The PDK used here is IHP SG13G2 with a modified .lib file: the timing, capacitance and power values were changed, while the .lef, .gds and wire RC files are unchanged. All results below are for the modified .lib, and differ from what the original PDK gives.

==> config.mk <==
export PLATFORM = ihp-sg13g2
export DESIGN_NAME = irq_req_collector
export DESIGN_NICKNAME = d
export VERILOG_FILES = /design/src/rtl/irq_pkg.sv /design/src/rtl/prio_enc4.sv /design/src/rtl/irq_req_collector.sv
export SDC_FILE = /design/constraint.sdc
export NUM_CORES = 1
export LEC_CHECK = 0
export BUFFER_PORTS_ARGS = -buffer_cell sg13g2_buf_2
export CAP_MARGIN = 25
export CORE_AREA = 30 30 93 96
export CTS_CLUSTER_DIAMETER = 60
export DETAILED_ROUTE_END_ITERATION = 12
export DIE_AREA = 0 0 123 126
export LIB_FILES = /design/modified/sg13g2_stdcell_typ_1p20V_25C.lib
export PLACE_DENSITY = 0.84
export SETUP_SLACK_MARGIN = 0.1
export SYNTH_ARGS = -nofsm -noshare
export SYNTH_HDL_FRONTEND = slang
export SYNTH_SLANG_ARGS = --single-unit
==> constraint.sdc <==
create_clock -name clk -period 0.8 [get_ports clk]
set_input_delay 0.16 -clock clk [delete_from_list [all_inputs] [get_ports clk]]
set_output_delay 0.16 -clock clk [all_outputs]
set_load 0.03 [all_outputs]
==> src/rtl/irq_pkg.sv <==
// Shared types and constants for the four-source interrupt request collector.
package irq_pkg;
  localparam int NUM_SRC = 4;
  localparam int IDX_W   = 2;

  typedef logic [IDX_W-1:0] irq_idx_t;

  typedef enum logic {
    IDLE  = 1'b0,
    OFFER = 1'b1
  } irq_state_t;
endpackage

==> src/rtl/prio_enc4.sv <==
// Combinational 4:2 priority encoder; bit 3 has the highest priority.
module prio_enc4
  import irq_pkg::*;
(
  input  logic [3:0] req,
  output irq_idx_t   idx,
  output logic       valid
);

  always_comb begin
    idx   = '0;
    valid = |req;
    casez (req)
      4'b1???: idx = 2'd3;
      4'b01??: idx = 2'd2;
      4'b001?: idx = 2'd1;
      default: idx = 2'd0;
    endcase
  end

endmodule

==> src/rtl/irq_req_collector.sv <==
// Synchronises four request lines, latches them as pending (edge or level),
// and offers the highest-priority masked source over a valid/ready handshake.
module irq_req_collector
  import irq_pkg::*;
#(
  parameter int NUM_SRC     = 4,
  parameter int SYNC_STAGES = 2
) (
  input  logic               clk,
  input  logic               rst_n,
  input  logic [NUM_SRC-1:0] irq_in,
  input  logic [NUM_SRC-1:0] edge_mode,
  input  logic [NUM_SRC-1:0] mask,
  input  logic [NUM_SRC-1:0] sw_clr,
  output logic [NUM_SRC-1:0] pend_o,
  output logic [NUM_SRC-1:0] ovf_o,
  output logic               req_valid,
  output irq_idx_t           req_idx,
  input  logic               req_ready
);

  logic [SYNC_STAGES-1:0][NUM_SRC-1:0] sync_q;
  logic [NUM_SRC-1:0] hist_q, sync, rise;
  logic [NUM_SRC-1:0] pend_q, pend_d, ovf_q, ovf_d;
  logic [NUM_SRC-1:0] acc_hit, clr;
  logic               accept, enc_valid;
  irq_idx_t           enc_idx, idx_q, idx_d;
  irq_state_t         state_q, state_d;
  logic               vld_q, vld_d;

  // Synchroniser chain plus one history flop for rising-edge detection.
  always_ff @(posedge clk or negedge rst_n) begin
    if (!rst_n) begin
      sync_q <= '0;
      hist_q <= '0;
    end else begin
      sync_q <= {sync_q[SYNC_STAGES-2:0], irq_in};
      hist_q <= sync;
    end
  end

  assign sync   = sync_q[SYNC_STAGES-1];
  assign rise   = sync & ~hist_q;
  assign accept = vld_q & req_ready;

  for (genvar i = 0; i < NUM_SRC; i++) begin : g_src
    assign acc_hit[i] = accept && (idx_q == irq_idx_t'(i));
  end

  assign clr = sw_clr | acc_hit;

  // Edge mode: a same-cycle rise beats any clear. Level mode follows sync.
  assign pend_d = (edge_mode & (rise | (pend_q & ~clr))) | (~edge_mode & sync);
  assign ovf_d  = (edge_mode & rise & pend_q) | (ovf_q & ~sw_clr);

  always_ff @(posedge clk or negedge rst_n) begin
    if (!rst_n) begin
      pend_q <= '0;
      ovf_q  <= '0;
    end else begin
      pend_q <= pend_d;
      ovf_q  <= ovf_d;
    end
  end

  prio_enc4 u_enc (
    .req   (pend_q & mask),
    .idx   (enc_idx),
    .valid (enc_valid)
  );

  // The offered index is captured once in IDLE and frozen through OFFER.
  always_comb begin
    state_d = state_q;
    vld_d   = vld_q;
    idx_d   = idx_q;
    case (state_q)
      IDLE: begin
        if (enc_valid) begin
          idx_d   = enc_idx;
          vld_d   = 1'b1;
          state_d = OFFER;
        end
      end
      OFFER: begin
        if (req_ready) begin
          vld_d   = 1'b0;
          state_d = IDLE;
        end
      end
      default: begin
        vld_d   = 1'b0;
        state_d = IDLE;
      end
    endcase
  end

  always_ff @(posedge clk or negedge rst_n) begin
    if (!rst_n) begin
      state_q <= IDLE;
      vld_q   <= 1'b0;
      idx_q   <= '0;
    end else begin
      state_q <= state_d;
      vld_q   <= vld_d;
      idx_q   <= idx_d;
    end
  end

  assign pend_o    = pend_q;
  assign ovf_o     = ovf_q;
  assign req_valid = vld_q;
  assign req_idx   = idx_q;

endmodule

==> ihp-sg13g2_excerpts/config.mk <==
# From ihp-sg13g2/config.mk (excerpt)
# The design's config.mk overrides what is set with ?=.
export DONT_USE_CELLS += \
sg13g2_lgcp_1 \
sg13g2_sighold \
sg13g2_slgcp_1 \
sg13g2_dfrbp_2
export CORE_MARGIN ?= 17.5
export PLACE_DENSITY ?= 0.65
export MIN_ROUTING_LAYER    ?= Metal2
export MAX_ROUTING_LAYER    ?= Metal5
==> ihp-sg13g2_excerpts/tech.lef <==
# From ihp-sg13g2/lef/sg13g2_tech.lef (excerpt)
LAYER Metal1
  TYPE ROUTING ;
  DIRECTION HORIZONTAL ;
  PITCH 0.42 ;
  WIDTH 0.16 ;
END Metal1
LAYER Metal2
  TYPE ROUTING ;
  DIRECTION VERTICAL ;
  PITCH 0.48 ;
  WIDTH 0.20 ;
END Metal2
LAYER Metal3
  TYPE ROUTING ;
  DIRECTION HORIZONTAL ;
  PITCH 0.42 ;
  WIDTH 0.20 ;
END Metal3
LAYER Metal4
  TYPE ROUTING ;
  DIRECTION VERTICAL ;
  PITCH 0.48 ;
  WIDTH 0.20 ;
END Metal4
LAYER Metal5
  TYPE ROUTING ;
  DIRECTION HORIZONTAL ;
  PITCH 0.42 ;
  WIDTH 0.20 ;
END Metal5
# From ihp-sg13g2/lef/sg13g2_stdcell.lef (excerpt)
SITE CoreSite
  CLASS CORE ;
  SIZE 0.48 BY 3.78 ;
END CoreSite
==> ihp-sg13g2_excerpts/setRC.tcl <==
# From ihp-sg13g2/setRC.tcl (excerpt)
# kohm/um and pF/um, for estimates until the routed wires are extracted.
set_layer_rc -layer Metal2 -resistance 2.53519E-03 -capacitance 1.69121E-04
set_layer_rc -layer Metal3 -resistance 1.54329E-03 -capacitance 1.82832E-04
set_layer_rc -layer Metal4 -resistance 6.31424E-04 -capacitance 1.66454E-04
set_layer_rc -layer Metal5 -resistance 6.84051E-04 -capacitance 8.57431E-05
set_wire_rc -signal -resistance 2.07259E-03 -capacitance 1.73072E-04
set_wire_rc -clock -resistance 2.48603E-03 -capacitance 1.44812E-04
==> ihp-sg13g2_excerpts/modified/cells.lib <==
/* modified .lib (not the original values) */
/* Excerpt of the modified library that the flow read. Cells: for some kinds of gate, the type with
   the most instances after synthesis of the first run. It also covers part of the worst setup path
   after layout of the first run. Delay tables are given for some arcs of that path, cut to the rows
   and columns near its slews and loads. Further tables are examples, with their first few index
   points only. Other cells, attributes and tables are omitted. */
/* /design/modified/sg13g2_stdcell_typ_1p20V_25C.lib (modified) */
library (sg13g2_stdcell_typ_1p20V_25C) {
  delay_model : table_lookup;
  capacitive_load_unit (1,pf);
  leakage_power_unit : "1pW";
  time_unit : "1ns";
  voltage_unit : "1V";
  nom_voltage : 1.2;
  power_lut_template (POWER_7x7ds1) {
    variable_1 : input_transition_time;
    variable_2 : total_output_net_capacitance;
  }
  lu_table_template (TIMING_DELAY_7x7ds1) {
    variable_1 : input_net_transition;
    variable_2 : total_output_net_capacitance;
  }
  power_lut_template (passive_POWER_7x1ds1) {
    variable_1 : input_transition_time;
  }
  cell (sg13g2_a22oi_1) {
    area : 10.8486;
    cell_leakage_power : 166.638;
    pin (Y) {
      direction : "output";
      function : "!((A1*A2)+(B1*B2))";
      timing () {
        related_pin : "A1";
        timing_sense : negative_unate;
        timing_type : combinational;
        cell_rise (TIMING_DELAY_7x7ds1) {
          index_1 ("0.0186, 0.0966, 0.174");
          index_2 ("0.001, 0.0234");
          values ( \
            "0.041638, 0.142873", \
            "0.0631616, 0.168519", \
            "0.0759609, 0.189866" \
          );
        }
      }
    }
    pin (A1) {
      direction : "input";
      capacitance : 0.00291739;
    }
    pin (A2) {
      direction : "input";
      capacitance : 0.00290995;
    }
    pin (B1) {
      direction : "input";
      capacitance : 0.0028556;
    }
    pin (B2) {
      direction : "input";
      capacitance : 0.00283447;
    }
  }
  cell (sg13g2_and2_1) {
    area : 9.072;
    cell_leakage_power : 155.499;
    pin (X) {
      direction : "output";
      function : "(A*B)";
      timing () {
        related_pin : "A";
        timing_sense : positive_unate;
        timing_type : combinational;
        cell_rise (TIMING_DELAY_7x7ds1) {
          index_1 ("0.0186, 0.0966, 0.174");
          index_2 ("0.001, 0.0234, 0.039");
          values ( \
            "0.0457453, 0.0932066, 0.123362", \
            "0.0679562, 0.116089, 0.146192", \
            "0.0825316, 0.131235, 0.161493" \
          );
        }
      }
    }
    pin (A) {
      direction : "input";
      capacitance : 0.00305107;
    }
    pin (B) {
      direction : "input";
      capacitance : 0.00304334;
    }
  }
  cell (sg13g2_buf_2) {
    area : 9.072;
    pin (X) {
      direction : "output";
      function : "A";
      timing () {
        related_pin : "A";
        timing_sense : positive_unate;
        timing_type : combinational;
        cell_rise (TIMING_DELAY_7x7ds1) {
          index_1 ("0.0966, 0.174, 0.3294");
          index_2 ("0.001, 0.0468, 0.078");
          values ( \
            "0.0710664, 0.125189, 0.158414", \
            "0.0894771, 0.144726, 0.178002", \
            "0.116122, 0.174585, 0.207319" \
          );
        }
      }
    }
    pin (A) {
      direction : "input";
      capacitance : 0.00335265;
    }
  }
  cell (sg13g2_dfrbpq_1) {
    area : 48.9888;
    cell_leakage_power : 551.357;
    pin (Q) {
      direction : "output";
      function : "IQ";
      timing () {
        related_pin : "CLK";
        timing_sense : non_unate;
        timing_type : rising_edge;
        cell_rise (TIMING_DELAY_7x7ds1) {
          index_1 ("0.0186, 0.0966, 0.174");
          index_2 ("0.0234, 0.039, 0.0648");
          values ( \
            "0.203832, 0.243682, 0.309803", \
            "0.238926, 0.278883, 0.344674", \
            "0.26243, 0.302377, 0.368158" \
          );
        }
      }
    }
    pin (CLK) {
      direction : "input";
      capacitance : 0.00337901;
      internal_power () {
        rise_power (passive_POWER_7x1ds1) {
          index_1 ("0.0186, 0.0966, 0.174");
          values ( \
            "0.00927931, 0.00895482, 0.008977" \
          );
        }
      }
    }
    pin (D) {
      direction : "input";
      capacitance : 0.00173194;
    }
    pin (RESET_B) {
      direction : "input";
      capacitance : 0.00620573;
    }
    ff (IQ,IQN) {
      clear : "RESET_B'";
      clocked_on : "CLK";
      next_state : "D";
    }
  }
  cell (sg13g2_inv_1) {
    area : 5.4432;
    cell_leakage_power : 95.1348;
    pin (Y) {
      direction : "output";
      function : "!(A)";
      timing () {
        related_pin : "A";
        timing_sense : negative_unate;
        timing_type : combinational;
        cell_rise (TIMING_DELAY_7x7ds1) {
          index_1 ("0.0186, 0.0966, 0.174");
          index_2 ("0.001, 0.0234, 0.039");
          values ( \
            "0.0146009, 0.0602768, 0.0909773", \
            "0.0282817, 0.0904391, 0.122363", \
            "0.0351161, 0.114331, 0.149978" \
          );
        }
      }
      internal_power () {
        related_pin : "A";
        rise_power (POWER_7x7ds1) {
          index_1 ("0.0186, 0.0966");
          index_2 ("0.001, 0.0234, 0.039");
          values ( \
            "0.00201943, 0.00259686, 0.00258892", \
            "0.00201883, 0.00227543, 0.00237739" \
          );
        }
      }
    }
    pin (A) {
      direction : "input";
      capacitance : 0.00372769;
    }
  }
  cell (sg13g2_nand4_1) {
    area : 10.8864;
    cell_leakage_power : 135.526;
    pin (Y) {
      direction : "output";
      function : "!(A*B*C*D)";
      timing () {
        related_pin : "A";
        timing_sense : negative_unate;
        timing_type : combinational;
        cell_rise (TIMING_DELAY_7x7ds1) {
          index_1 ("0.0186, 0.0966");
          index_2 ("0.001, 0.0234");
          values ( \
            "0.0261642, 0.0871223", \
            "0.0504243, 0.128638" \
          );
        }
      }
    }
    pin (A) {
      direction : "input";
      capacitance : 0.00321555;
    }
    pin (B) {
      direction : "input";
      capacitance : 0.00337158;
    }
    pin (C) {
      direction : "input";
      capacitance : 0.00339256;
    }
    pin (D) {
      direction : "input";
      capacitance : 0.00335926;
    }
  }
  cell (sg13g2_nor3_1) {
    area : 9.072;
    cell_leakage_power : 143.577;
    pin (Y) {
      direction : "output";
      function : "!(A+B+C)";
      timing () {
        related_pin : "A";
        timing_sense : negative_unate;
        timing_type : combinational;
        cell_rise (TIMING_DELAY_7x7ds1) {
          index_1 ("0.0186, 0.0966");
          index_2 ("0.001, 0.0234");
          values ( \
            "0.0790696, 0.28387", \
            "0.10541, 0.312074" \
          );
        }
      }
    }
    pin (A) {
      direction : "input";
      capacitance : 0.00406482;
    }
    pin (B) {
      direction : "input";
      capacitance : 0.00408005;
    }
    pin (C) {
      direction : "input";
      capacitance : 0.00391333;
    }
  }
  cell (sg13g2_o21ai_1) {
    area : 9.072;
    cell_leakage_power : 141.837;
    pin (Y) {
      direction : "output";
      function : "!((A1+A2)*B1)";
      timing () {
        related_pin : "A1";
        timing_sense : negative_unate;
        timing_type : combinational;
        cell_rise (TIMING_DELAY_7x7ds1) {
          index_1 ("0.0186, 0.0966");
          index_2 ("0.001, 0.0234");
          values ( \
            "0.0534732, 0.178902", \
            "0.0762786, 0.204826" \
          );
        }
      }
      internal_power () {
        related_pin : "B1";
        rise_power (POWER_7x7ds1) {
          index_1 ("0.0186, 0.0966");
          index_2 ("0.001, 0.0234, 0.039");
          values ( \
            "0.00229577, 0.00299195, 0.00298162", \
            "0.00208786, 0.002672, 0.00272482" \
          );
        }
      }
    }
    pin (A1) {
      direction : "input";
      capacitance : 0.00394471;
    }
    pin (A2) {
      direction : "input";
      capacitance : 0.0039085;
    }
    pin (B1) {
      direction : "input";
      capacitance : 0.00375527;
    }
  }
}
(results with the modified .lib)
# After elaboration in Yosys (flattened, before gate mapping)
# Cells that the tools add are included.
# op_classes
n_bitwise,18
n_reduce_logical,8
n_addsub,0
n_div,0
eq_ne,7
mux,7
n_lt_le_gt_ge,0
n_shift,0
n_mul,0
# op_table
cell,count
AND 4 bit,8
NOT 4 bit,4
bitwise OR 4 bit,4
case mux 2 bit (3 select lines),1
"equality test 2 x 1 -> 1 bit, second input constant",2
"equality test 2 bit, second input constant",2
logical AND 1 bit,4
2-to-1 mux 1 bit,4
"inequality test 2 bit, second input constant",2
case mux 1 bit (2 select lines),2
AND reduction 2 bit,2
OR reduction 4 bit,1
"equality test 3 x 1 -> 1 bit, second input constant",1
zero test 2 bit,1
AND 1 bit,1
NOT 1 bit,1
# word_totals
mem_bits_ro,0
register_bits,24
memories,0
out_inout_bits,11
latchBits,0
mem_bits_rw,0

# Depth between registers and ports, before layout
# Gate-level depths: netlist of the first run.
# logic_depth
word_depth,8
mapped_depth,3
ltp_nobuf,3

# Cells and area by module
# A second synthesis of the first run with hierarchy kept.
# unflattened
hier_cells,81
hier_area_um2,1662.0
# by_module_without_submodules
mod,cells_each,n_inst,seq_area_each_um2,area_each_um2
irq_req_collector,77,1,1175.7,1622.1
prio_enc4,4,1,0.0,39.9

# Worst setup path after synthesis of the first run
# No wires, ideal clock.
# synth_path
path_type,register to register
start,"register idx_q[0], in the netlist req_idx[0]"
end,"register pend_q[3], in the netlist pend_o[3]"
path_slack_ns,0.174
setup_time_ns,0.111
path_stages_with_launch,4
synth_period_minus_slack_ns,0.626
required_ns,0.689
n_path_buf,0
arrival_time_ns,0.515
path_cell_list,dfrbpq_1 -> nand4_1 -> nand4_1 -> nand2_1
# synth_between
elab_chain_len,8
# synth_rtl
element,line,text
from (decl),irq_req_collector.sv:27,"irq_idx_t enc_idx, idx_q, idx_d;"
from (signal assigned),irq_req_collector.sv:106,idx_q <= idx_d;
equality test 2 bit,irq_req_collector.sv:47,assign acc_hit[i] = accept && (idx_q == irq_idx_t'(i));
logical AND 1 bit,irq_req_collector.sv:47,
bitwise OR 4 bit,irq_req_collector.sv:50,assign clr = sw_clr | acc_hit;
NOT 4 bit,irq_req_collector.sv:53,assign pend_d = (edge_mode & (rise | (pend_q & ~clr))) | (~edge_mode & sync);
AND 4 bit,irq_req_collector.sv:53,
bitwise OR 4 bit,irq_req_collector.sv:53,
AND 4 bit,irq_req_collector.sv:53,
bitwise OR 4 bit,irq_req_collector.sv:53,
net pend_d[3],irq_req_collector.sv:24,"logic [NUM_SRC-1:0] pend_q, pend_d, ovf_q, ovf_d;"
to (signal assigned),irq_req_collector.sv:61,pend_q <= pend_d;
to (decl),irq_req_collector.sv:24,
# The timed path passes the listed nets, and every way through them passes these cells.
# A chain may end at the register's enable or synchronous reset.

# Final worst setup path of the first run
# layout_path
start,"register idx_q[0], in the netlist req_idx[0]"
end,output port req_idx[0]
# layout_lines
element,line,text
to (decl),irq_req_collector.sv:18,"output irq_idx_t req_idx,"
# No word-level cell between the ends.

# Cells and area after synthesis of the first run, for the excerpt's cell types
# synth_cells_by_type
cell,count,total_area_um2
dfrbpq_1,24,1175.7
o21ai_1,16,145.2
inv_1,16,87.1
nand4_1,6,65.3
a22oi_1,4,43.4
and2_1,3,27.2
nor3_1,3,27.2
other types (5),8,81.6
total,80,1652.8

# Cell delays on the worst setup path of the routed design of the first run
# Extracted parasitics: loads include the wires, and delays are computed at the effective capacitance, not at the whole load.
# layout_launch
path_type,register to output
launch_clk_at_ns,0.1453
# layout_path_arcs
cell,pins,edge_in_out,input_wire_delay_ns,input_slew_ns,fanout,output_load_pF,cell_delay_ns,out_arrival_ns
dfrbpq_1,CLK->Q,rise->rise,0.0000,0.0513,6,0.0284,0.2310,0.3764
buf_2,A->X,rise->rise,0.0002,0.1111,1,0.0361,0.1156,0.4922
# layout_path_end
arrival_time_ns,0.4931
required_ns,0.6400
path_slack_ns,0.1469

(results with the modified .lib)
==> results of run 1 <==
report_power, final:
part | total [mW] | switching (mW) | internal, mW
registers | 1.55 | 0.0928 | 1.46
logic | 0.326 | 0.202 | 0.124
clock network | 0.371 | 0.249 | 0.122
layer usage:
| layer | track usage (%) | vias to the layer above | routed length [um] |
|---|---|---|---|
| Metal3 | 4.95 | 8 | 1490 |
| Metal2 | 6.75 | 307 | 1680 |
| Metal1 | - | 366 | - |
| Metal5 | 0 | - | 0 |
| Metal4 | 0 | 0 | 31 |
sequential cells by signal (all words and copies together) (netlist names):
signal	flops
req_valid	1
sync_q	4
req_idx	2
pend_o	4
sync	4
state_q	1
ovf_o	4
hist_q	4
timing repair:
item | 4_1_cts | 5_1_grt
gates resized for setup | 0 | 1
endpoints found under the hold margin | 0 | 0
hold buffers | 0 | 0
endpoints found under the setup margin | 0 | 1
layout make-up:
type	instances	area [sq um]	share of cell area [%]
multi-input cells	40	390	19.6
repair buffers	32	288	14.5
inverters	16	87.1	4.38
flip-flops and latches	24	1180	59.2
clock buffers	5	45.4	2.28
cells by family after synthesis:
| group | synth area share, % |
|---|---|
| AOI/OAI and AO/OA | 12.0 |
| buffers and inverters | 5.27 |
| DFF | 71.1 |
| and+or+nand+nor | 11.6 |
stage by stage:
| stage | instance area, sq um | util, % |
|---|---|---|
| final | 1990 | 49.6 |
| after global routing | 1990 | 49.6 |
| after CTS | 1990 | 49.5 |
| after detailed placement | 1940 | 48.4 |
| after global placement | 1940 | 48.4 |
| after floorplan | 1650 | - |
worst max path at each step:
stage,startpoint,end,slack (ns),cells past startpoint
CTS,pend_o[2],pend_o[2],0.13,1
floorplan,req_idx[0],pend_o[3],0.17,3
detailed placement,req_ready,pend_o[2],0.21,4
global placement,req_ready,pend_o[0],0.21,4
global route,pend_o[1],pend_o[1],0.11,1
finish,req_idx[0],req_idx[0],0.15,1
placed cells by master (no fill, tap or decap):
cell type  synthesis  layout
and2_1             3       3
buf_1              0       1
dfrbpq_2           0       1
nand2b_1           1       1
a21oi_1            1       1
nand3b_1           3       3
nor3_1             3       3
dfrbpq_1          24      23
nand2_1            2       2
buf_2              0      36
o21ai_1           16      16
nand2_2            1       1
inv_1             16      16
a22oi_1            4       4
nand4_1            6       6
==> impl_metrics.ini, run 1 <==
[run_status]
status = completed

[routing]
ant_nets = 0
wl_um = 3200
drt_iter0_drc = 32
post_drt_wl_per_cell_um = 27.3
vias_per_cell = 5.82
vias = 681
first_pass_iters = 4
drcViolationCount = 0

[cells_and_area]
drive_gt1_share_pct = 32.5
fin_nets = 138
area_growth_pct = 20.3
antenna_cells = 0
layoutNonFillerInstCount = 117
fillerInstances = 230

[sta]
period_needed_ns = 0.653
tns_ns = 0
worstMarginPinSlew_ns = 0.137
finalCritPeriodShare_pct = 81.6
hold_slack_ns = 0.0784
fmax_ghz = 1.53
setup_violations = 0
slew_violations = 0
finalHoldViolations = 0
drv_fanout = 0
finClkSkew_ns = 0.00219
rsz0062_at_grt = no
setup_ws_ns = 0.147
slew-limit-headroom_pct = 94.5

[worst_hold_path]
worstHoldStart = irq_in[3]
hold_depth = 1
hold_path_class = in2reg
hold_end = sync_q[3]

[synthesis]
ys_top_cells_by_area = dfrbpq_1 (71%), o21ai_1 (8.8%), inv_1 (5.3%)
syn_inst = 80
syn_nets = 99
yosys.area.top_type_share_pct = 71.1
avgSynthCellArea_sq_um = 20.7
ys_seq_elements = 24
synth_ff_type = dfrbpq_1
yosysUniqueCellTypes = 12
synth_commonest_cells = dfrbpq_1 (24), inv_1 (16), o21ai_1 (16)
synth.largest_area_cell = dfrbpq_1
netlist_area_sq_mm = 0.00165
synth_warnings = 1
yosysSeqAreaShare_pct = 71.1
synthMostInstantiatedCell = dfrbpq_1

[setup_path]
critPathTopFamily = flip-flops
endpoint_kind = output port
required_ns = 0.64
arrival_ns = 0.49
cp_max_fo = 6
r2r_end = pend_o[0]
crit_slowest_cell = dfrbpq_1
reg2reg_from = req_valid
reg2reg_depth = 3
timing_worst_setup_path_type = reg2out
rrSetupSlack_ns = 0.21
cpPeakStageDelay_ns = 0.23
start_kind = register
crit_buf_inv = 1
cp_cell_sequence = buf_2

[clocking]
cts_sinks = 24
cts.path.max_buffers = 2
clockRootBuffer = buf_2
insertion_delay_ns = 0.15
clkSlewWorstSetupHoldPaths_ns = 0.05
htreeDepth = 2
cts_buffers = 5
cts_tree = done
post_cts.repair.setup_buffers = 0

[floorplan]
dieWidth_um = 123
start_util_pct = 41.2
die-area_sq_mm = 0.0155
dieHeight_um = 126
design.core.area_sq_mm = 0.00401
io_pins = 30
rows = 17
taps = 0

[job]
maxCapViolCount = 0

[power]
total_power_mw = 2.25
power.density_mw_per_mm2 = 1130
irDropWorstVdd_uv = 11900
power.leakage_nw = 151

[global_route]
grt_pass1_wl_um = 4750
grt_max_degree = 9
grt-ovfl-total = 0
antenna_found_initial = 0
gr-usage-all-layers_pct = 2.87
grt_pass1_vias = 737

[place]
gp_congestion = 0.542
io_buffers = 29
dpl.hpwl_um = 2730
dpl.cell_count = 112
dp_slack_ns = 0.209
Power figures use the tool's default switching activity.
==> inputs of run 2 (changes only) <==
--- a/config.mk
+++ b/config.mk
@@ -12,7 +12,7 @@
 export DETAILED_ROUTE_END_ITERATION = 12
 export DIE_AREA = 0 0 123 126
 export LIB_FILES = /design/modified/sg13g2_stdcell_typ_1p20V_25C.lib
-export PLACE_DENSITY = 0.84
+export PLACE_DENSITY = 0.81
 export SETUP_SLACK_MARGIN = 0.1
 export SYNTH_ARGS = -nofsm -noshare
 export SYNTH_HDL_FRONTEND = slang
(results with the modified .lib)
==> run 2 against run 1 <==
Net effect: cell count is 0.85% higher; worst hold slack worse by 0.011 ns; via count is 2.8% higher; worst setup slack worse by 0.024 ns; sequential share of layout area is 0.14 points lower; critical path depth stayed put; total power is 1.6% higher; wire length is 5.4% higher; sequential power hardly changed; utilization is 0.27 points higher; die area stayed put; critical endpoint is now req_idx[1]; largest cell class unchanged.
==> impl_metrics.ini, run 2 (same netlist as run 1, synthesis figures left out) <==
[setup_path]
timing_worst_setup_path_type = reg2out
crit_start = req_idx[1]
cpPeakStageDelay_ns = 0.24
start_kind = register
reg2reg_from = req_valid
endpoint_kind = output port
arrival_ns = 0.52
crit_buf_inv = 1
cp_cell_sequence = buf_2
required_ns = 0.64
cp_max_fo = 6
critPathTopFamily = flip-flops
crit_slowest_cell = dfrbpq_1

[clocking]
post_cts.repair.setup_buffers = 0
cts_tree = done
clkSlewWorstSetupHoldPaths_ns = 0.06
cts_sinks = 24
cts.path.max_buffers = 2
htreeDepth = 2
insertion_delay_ns = 0.16
clockRootBuffer = buf_2
cts_buffers = 5

[global_route]
grt-ovfl-total = 0
grt_pass1_wl_um = 4740
antenna_found_initial = 0
grt_pass1_vias = 696
grt_max_degree = 9
gr-usage-all-layers_pct = 3.01

[sta]
finClkSkew_ns = 0.00350
tns_ns = 0
fmax_ghz = 1.48
finalCritPeriodShare_pct = 84.7
drv_fanout = 0
rsz0062_at_grt = no
worstMarginPinSlew_ns = 0.142
finalHoldViolations = 0
slew_violations = 0
setup_violations = 0
period_needed_ns = 0.677
slew-limit-headroom_pct = 94.3

[power]
power_frac_seq_pct = 68.2
irDropWorstVdd_uv = 7140
power.leakage_nw = 146
total_power_mw = 2.28
power_frac_clock_pct = 17.2
p_comb_share_pct = 14.5
power_switching_mw = 0.574
power.density_mw_per_mm2 = 1140
intPower_mw = 1.71
swShare_pct = 25.1

[routing]
vias = 700
ant_nets = 0
post_drt_wl_per_cell_um = 28.6
first_pass_iters = 4
wl_um = 3370
drcViolationCount = 0
drt_iter0_drc = 59
vias_per_cell = 5.93

[floorplan]
io_pins = 30
start_util_pct = 41.2
rows = 17
taps = 0
die-area_sq_mm = 0.0155
dieWidth_um = 123
design.core.area_sq_mm = 0.00401
dieHeight_um = 126

[place]
gp_congestion = 0.528
io_buffers = 29
dpl.hpwl_um = 2730

[cells_and_area]
area_growth_pct = 21.0
layout_common_cells = buf_2 (36), dfrbpq_1 (21), o21ai_1 (16), inv_1 (16), nand4_1 (6)
utilization_pct = 49.9
antenna_cells = 0
fin_nets = 139
drive_gt1_share_pct = 33.9
final_common_cell = buf_2

[run_status]
status = completed

[worst_hold_path]
worstHoldStart = irq_in[3]
hold_path_class = in2reg

[job]
maxCapViolCount = 0
-- run 2: path summary, 6_finish.rpt --
check	cells past startpoint	to	slack, ns
max in group asynchronous	2	pend_o[0]	0.44
min reg2reg	0	sync[2]	0.18
min	1	sync_q[3]	0.07
min in group asynchronous	1	req_idx[1]	0.20
max reg2reg	3	pend_o[0]	0.18
max	1	req_idx[1]	0.12
-- run 2: per-layer routing --
metal   part of all wire [%]  wire length, um  track usage [%]  vias up
Metal5                     0                0                0        -
Metal3                    44             1490             4.55        9
Metal1                     -                -                -      372
Metal4                  0.59               20                0        0
Metal2                    55             1870             7.92      319
-- run 2: stage by stage --
stage               area (sq um)  hold slack, ns  worst slack [ns]  instances
global placement            1950           0.172             0.200        113
CTS                         1990          0.0592             0.113        118
floorplan                   1650           0.169             0.174         80
global route                2000          0.0501             0.100        118
detailed placement          1950           0.170             0.190        113
finish                      2000          0.0675             0.123        118
-- run 2: cell type report --
type | instances | area (sq um)
timing repair buffer | 33 | 296
inverter | 16 | 87.1
clock buffer | 5 | 45.4
multi-input combinational | 40 | 390
sequential | 24 | 1180
fill | 245 | 2010
-- run 2: power groups by stage --
stage          clock, mW  combinational (mW)  sequential [mW]
2_1_floorplan          0               0.104             1.63
3_3_place_gp           0               0.321             1.56
3_5_place_dp           0               0.333             1.57
4_1_cts            0.409               0.334             1.55
5_1_grt            0.440               0.357             1.57
6_report           0.393               0.332             1.56
-- run 2: what timing repair did --
| action | in CTS | in global routing |
|---|---|---|
| hold buffers | 0 | 0 |
| setup endpoints to repair | 0 | 3 |
| gates resized for setup | 0 | 3 |
